`src/rtl/res_writeback.sv`:
```
// rtl/res_writeback.sv - dp result row buffer and lane serialiser into the result SRAM (option: RES_WB_RELU_EN)
module res_writeback #(
  parameter int RES_W = 16,
  parameter int LANES = 8,
  parameter int DEPTH = 4704,
  parameter int AW    = 13
) (
  input  logic                   ck,
  input  logic                   rst_n,
  input  logic                   i_clr,
  input  logic                   i_valid,
  input  logic [RES_W*LANES-1:0] i_data,
  output logic                   o_wr_en,
  output logic [AW-1:0]          o_wr_addr,
  output logic [RES_W-1:0]       o_wr_data,
  input  logic                   i_wr_ready,
  output logic                   o_full,
  output logic                   o_ovf,
  output logic                   o_done
);

  localparam int LW = (LANES > 1) ? $clog2(LANES) : 1;

  typedef enum logic {IDLE, DRAIN} state_t;

  state_t                 state, state_nx;
  logic [RES_W*LANES-1:0] row_mem [2];
  logic                   wr_ptr, rd_ptr;
  logic [1:0]             count, count_nx;
  logic [LW-1:0]          lane_ptr;
  logic [AW-1:0]          addr;
  logic                   done, ovf;
  logic                   beat, last_lane, pop, push, done_set;
  logic [RES_W-1:0]       head_lane [LANES];
  logic [RES_W-1:0]       raw, lane_out;

  // Beat/pop/push decisions and next count/state, all from registered state
  always_comb begin
    beat      = (state == DRAIN) && i_wr_ready;
    last_lane = (lane_ptr == LW'(LANES - 1));
    pop       = beat && last_lane;
    done_set  = beat && (addr == AW'(DEPTH - 1));
    // A retiring row frees its slot in the same cycle, so a full buffer can still accept
    push      = i_valid && !done && ((count != 2'd2) || pop);
    count_nx  = count;
    if (push && !pop)
      count_nx = count + 2'd1;
    else if (pop && !push)
      count_nx = count - 2'd1;
    // Rows still buffered after the last layer beat are discarded
    if (done_set)
      count_nx = 2'd0;
    // Looking at the next count lets a fresh row start draining on the very next cycle
    state_nx = ((count_nx != 2'd0) && !done && !done_set) ? DRAIN : IDLE;
  end

  // Control state: FSM, FIFO pointers, lane/address counters, sticky flags
  always_ff @(posedge ck or negedge rst_n) begin
    if (!rst_n) begin
      state    <= IDLE;
      wr_ptr   <= 1'b0;
      rd_ptr   <= 1'b0;
      count    <= 2'd0;
      lane_ptr <= '0;
      addr     <= '0;
      done     <= 1'b0;
      ovf      <= 1'b0;
    end else if (i_clr) begin
      state    <= IDLE;
      wr_ptr   <= 1'b0;
      rd_ptr   <= 1'b0;
      count    <= 2'd0;
      lane_ptr <= '0;
      addr     <= '0;
      done     <= 1'b0;
      ovf      <= 1'b0;
    end else begin
      state <= state_nx;
      count <= count_nx;
      if (push)
        wr_ptr <= ~wr_ptr;
      if (pop)
        rd_ptr <= ~rd_ptr;
      if (beat) begin
        lane_ptr <= last_lane ? '0 : lane_ptr + LW'(1);
        if (!done_set)
          addr <= addr + AW'(1);
      end
      if (done_set)
        done <= 1'b1;
      if (i_valid && !push)
        ovf <= 1'b1;
    end
  end

  // Row storage carries no reset; occupancy is tracked by count alone
  always_ff @(posedge ck) begin
    if (push && !i_clr)
      row_mem[wr_ptr] <= i_data;
  end

  // Slice the head row into lanes, lane 0 in the most significant slice
  always_comb begin
    for (int k = 0; k < LANES; k++)
      head_lane[k] = row_mem[rd_ptr][RES_W*(LANES-k)-1 -: RES_W];
  end

  // Output mux with optional clamp of negative lanes to zero
  always_comb begin
    raw = head_lane[lane_ptr];
`ifdef RES_WB_RELU_EN
    lane_out = raw[RES_W-1] ? '0 : raw;
`else
    lane_out = raw;
`endif
  end

  assign o_wr_en   = (state == DRAIN);
  assign o_wr_addr = addr;
  assign o_wr_data = (state == DRAIN) ? lane_out : '0;
  assign o_full    = (count == 2'd2);
  assign o_ovf     = ovf;
  assign o_done    = done;

endmodule

```
`config.mk`:
```
export PLATFORM = ihp-sg13g2
export DESIGN_NAME = res_writeback
export DESIGN_NICKNAME = d
export VERILOG_FILES = /design/src/rtl/res_writeback.sv
export SDC_FILE = /design/constraint.sdc
export NUM_CORES = 1
export LEC_CHECK = 0
export BUFFER_PORTS_ARGS = -buffer_cell sg13g2_buf_2
export CORE_UTILIZATION = 41
export CTS_CLUSTER_DIAMETER = 50
export DETAILED_ROUTE_END_ITERATION = 12
export PLACE_DENSITY = 0.6
export SYNTH_ARGS = -nofsm -noshare
export SYNTH_HDL_FRONTEND = slang
export SYNTH_SLANG_ARGS = --single-unit
```
`constraint.sdc`:
```
create_clock -name ck -period 1.5 [get_ports ck]
set_input_delay 0.225 -clock ck [delete_from_list [all_inputs] [get_ports ck]]
set_output_delay 0.225 -clock ck [all_outputs]
set_load 0.005 [all_outputs]
```
==> metrics.yaml <==
status:
  status: "finished with violations"
  violations: "negative setup slack"
route:
  first_pass_iters: 4
  drc: 0
  viasPerCell: 5.50
  wl_per_cell_um: 30.9
  routed_wirelength_mm: 49.6
  final_antenna_net_count: 0
  drtIter0Drc: 492
  num_vias: 8841
finish:
  multi_input_area_um2: 9250
  syn_to_final_growth_pct: 28.0
  drive_above_1_share_pct: 22.7
  nFillCells: 3154
  design_area_um2: 31300
  antenna_cells: 0
  seq_area_um2: 13700
  final_nets: 1707
  stdcell_count: 1607
  finish.utilization_pct: 53.0
timing:
  max_slew_margin_pct: 89.3
  setup_tns_ns: -2.28
  period_needed_ns: 1.69
  drv_fanout: 0
  rsz0062_at_grt: "yes"
  hold_viol: 0
  drv_slew: 0
  fmax_ghz: 0.590
  skew_ns: 0.0142
  finalSetupViolCount: 16
  period_share_pct: 113
  finalWorstSetupSlack_ns: -0.194
  worst_pin_slew_ns: 0.269
floorplanning:
  core_area_um2: 59000
  dieArea_um2: 77900
  fp.dieH_um: 279
  initial_core_util_pct: 41.4
  io_pins: 166
  taps: 0
  num_rows: 64
  die_x_um: 279
worst_setup_path:
  worst_setup_path_start_kind: "flip-flop"
  cp_max_fo: 8
  end_kind: "primary output"
  r2r_cells: 9
  crit_path_end: "o_wr_data[10]"
  critPathKind: "flip-flop to primary output"
  regToRegSetupSlack_ns: 0.11
  cp.required_ns: 1.27
  r2r_end: "row_mem[1][38]"
  timing.rr.start: "o_wr_en"
  arrival_ns: 1.47
  cp-startpoint: "rd_ptr"
clock_tree:
  htree_num_levels: 3
  cts.sinks: 279
  clk_latency_ns: 0.32
  clockRootBuffer: "buf_8"
  path_clk_slew_ns: 0.03
  cts_tree: "done"
  clockBufferDepth: 3
  cts_buffers: 53
power:
  p_leak_uw: 1.98
  total_power_uw: 23600
  ir_drop_mv: 10.1
  powerDensity_nw_per_um2: 755
yosys:
  synth_warnings: 1
  synth-seq-area-share_pct: 55.9
  ys_top_cells_by_count: "dfrbpq_1, mux2_1, nand2_1"
  synth_top_cell_area_share_pct: 55.9
  synthTopCellsByArea: "dfrbpq_1, mux2_1, mux4_1"
  syn_area_um2: 24400
  synthDistinctLibCells: 38
  yosys.area.top_type: "dfrbpq_1"
  synth_seq_cells: 279
  yosysMostFrequentCell: "dfrbpq_1"
  syn_area_per_cell_um2: 23.9
  syn_inst: 1022
  ys.flop_type: "dfrbpq_1"
placement:
  io_buffers: 165
  place.gp.congestion: 0.506
  placed_area_um2: 28000
  dpl.hpwl_mm: 39.5
  dp_cells: 1502
job:
  maxCapViolCount: 0
grt:
  grt_pass1_wl_mm: 72.7
  antenna_found_initial: 0
  grt_pass1_vias: 9759
  grt_max_degree: 9
  grt-ovfl-total: 0
  track_usage_pct: 8.31
hold_path:
  hold_path_class: "input pin to flip-flop"
## sequential cells by signal, indices dropped and copies added (netlist names)
name and count:
count 2, lane_ptr 3, o_done 1, o_ovf 1, o_wr_addr 13, o_wr_en 1, rd_ptr 1, row_mem 256
wr_ptr 1
## cell usage in the layout (no fill, tap or decap), types with 2 or more instances in the layout
cell	instances
a21o_1	2
a21oi_1	10
a221oi_1	2
a22oi_1	15
and2_1	5
and4_1	2
buf_1	55
buf_16	56
buf_2	201
buf_4	37
buf_8	40
dfrbpq_1	275
dfrbpq_2	4
inv_1	16
inv_2	12
inv_4	6
mux2_1	262
mux4_1	32
nand2_1	69
nand2b_1	66
nand3_1	66
nand3b_1	2
nand4_1	26
nor2_1	20
nor2b_1	7
nor2b_2	4
nor3_1	5
nor4_1	6
o21ai_1	28
or2_1	2
tiehi	256
xnor2_1	7
xor2_1	3
## repair_timing
item                                   in CTS  in global routing
resized for setup                          24                 40
setup buffers                               6                 11
endpoints found under the hold margin       0                  0
setup endpoints to repair                 133                224
pin swaps                                  20                 26
hold buffers                                0                  0
## metal layers
| layer | vias up | global-route usage, % | routed length, µm |
|---|---|---|---|
| Metal1 | 4803 | - | - |
| Metal2 | 3923 | 20.1 | 26500 |
| Metal3 | 115 | 13.6 | 22200 |
| Metal4 | 0 | 0.182 | 900 |
| Metal5 | - | 0 | 0 |
## stage by stage
stage,hold WS (ns),worst slack (ns)
floorplan,0.278,0.265
global placement,0.293,-0.123
detailed placement,0.294,-0.154
CTS,0.0707,-0.234
global route,0.0544,-0.280
finish,0.102,-0.194
## layout make-up
| class | count | share of cell area [%] |
|---|---|---|
| tie | 256 | 5.94 |
| multi-input combinational | 649 | 29.6 |
| clock inverter | 25 | 0.598 |
| inverter | 9 | 0.168 |
| timing repair buffer | 326 | 11.8 |
| sequential | 279 | 43.7 |
| clock buffer | 63 | 8.17 |
## cells by family after synthesis
| group | after synthesis | share of synthesized area (%) |
|---|---|---|
| AO/OA/AOI/OAI | 58 | 2.36 |
| buffers and inverters | 93 | 6.22 |
| XOR/XNOR | 10 | 0.594 |
| multiplexers | 294 | 24.4 |
| other | 1 | 0.0297 |
| AND/OR/NAND/NOR | 287 | 10.4 |
| flip-flops | 279 | 55.9 |
## how the worst min path moves through the flow
stage,slack [ns],startpoint,end,depth (start not counted)
6_report,0.10,i_data[37],row_mem[0][37],2
5_1_grt,0.05,i_data[45],row_mem[1][45],2
3_5_place_dp,0.29,o_ovf,o_ovf,2
2_1_floorplan,0.28,o_ovf,o_ovf,2
3_3_place_gp,0.29,o_ovf,o_ovf,2
4_1_cts,0.07,i_data[21],row_mem[0][21],2
## critical path, cell delays in order (launching register included)
cell and delay [ns]:
dfrbpq_2 0.24, buf_16 0.11, buf_16 0.08, mux4_1 0.23
a22oi_1 0.22, o21ai_1 0.14, buf_2 0.12
## report_power, final
group / total, µW / switching, µW / internal, µW
combinational: 2370 / 873 / 1490
clock: 8060 / 2570 / 5490
sequential: 13200 / 672 / 12500
total: 23600 / 4120 / 19500
(Power assumes the default switching activity.)
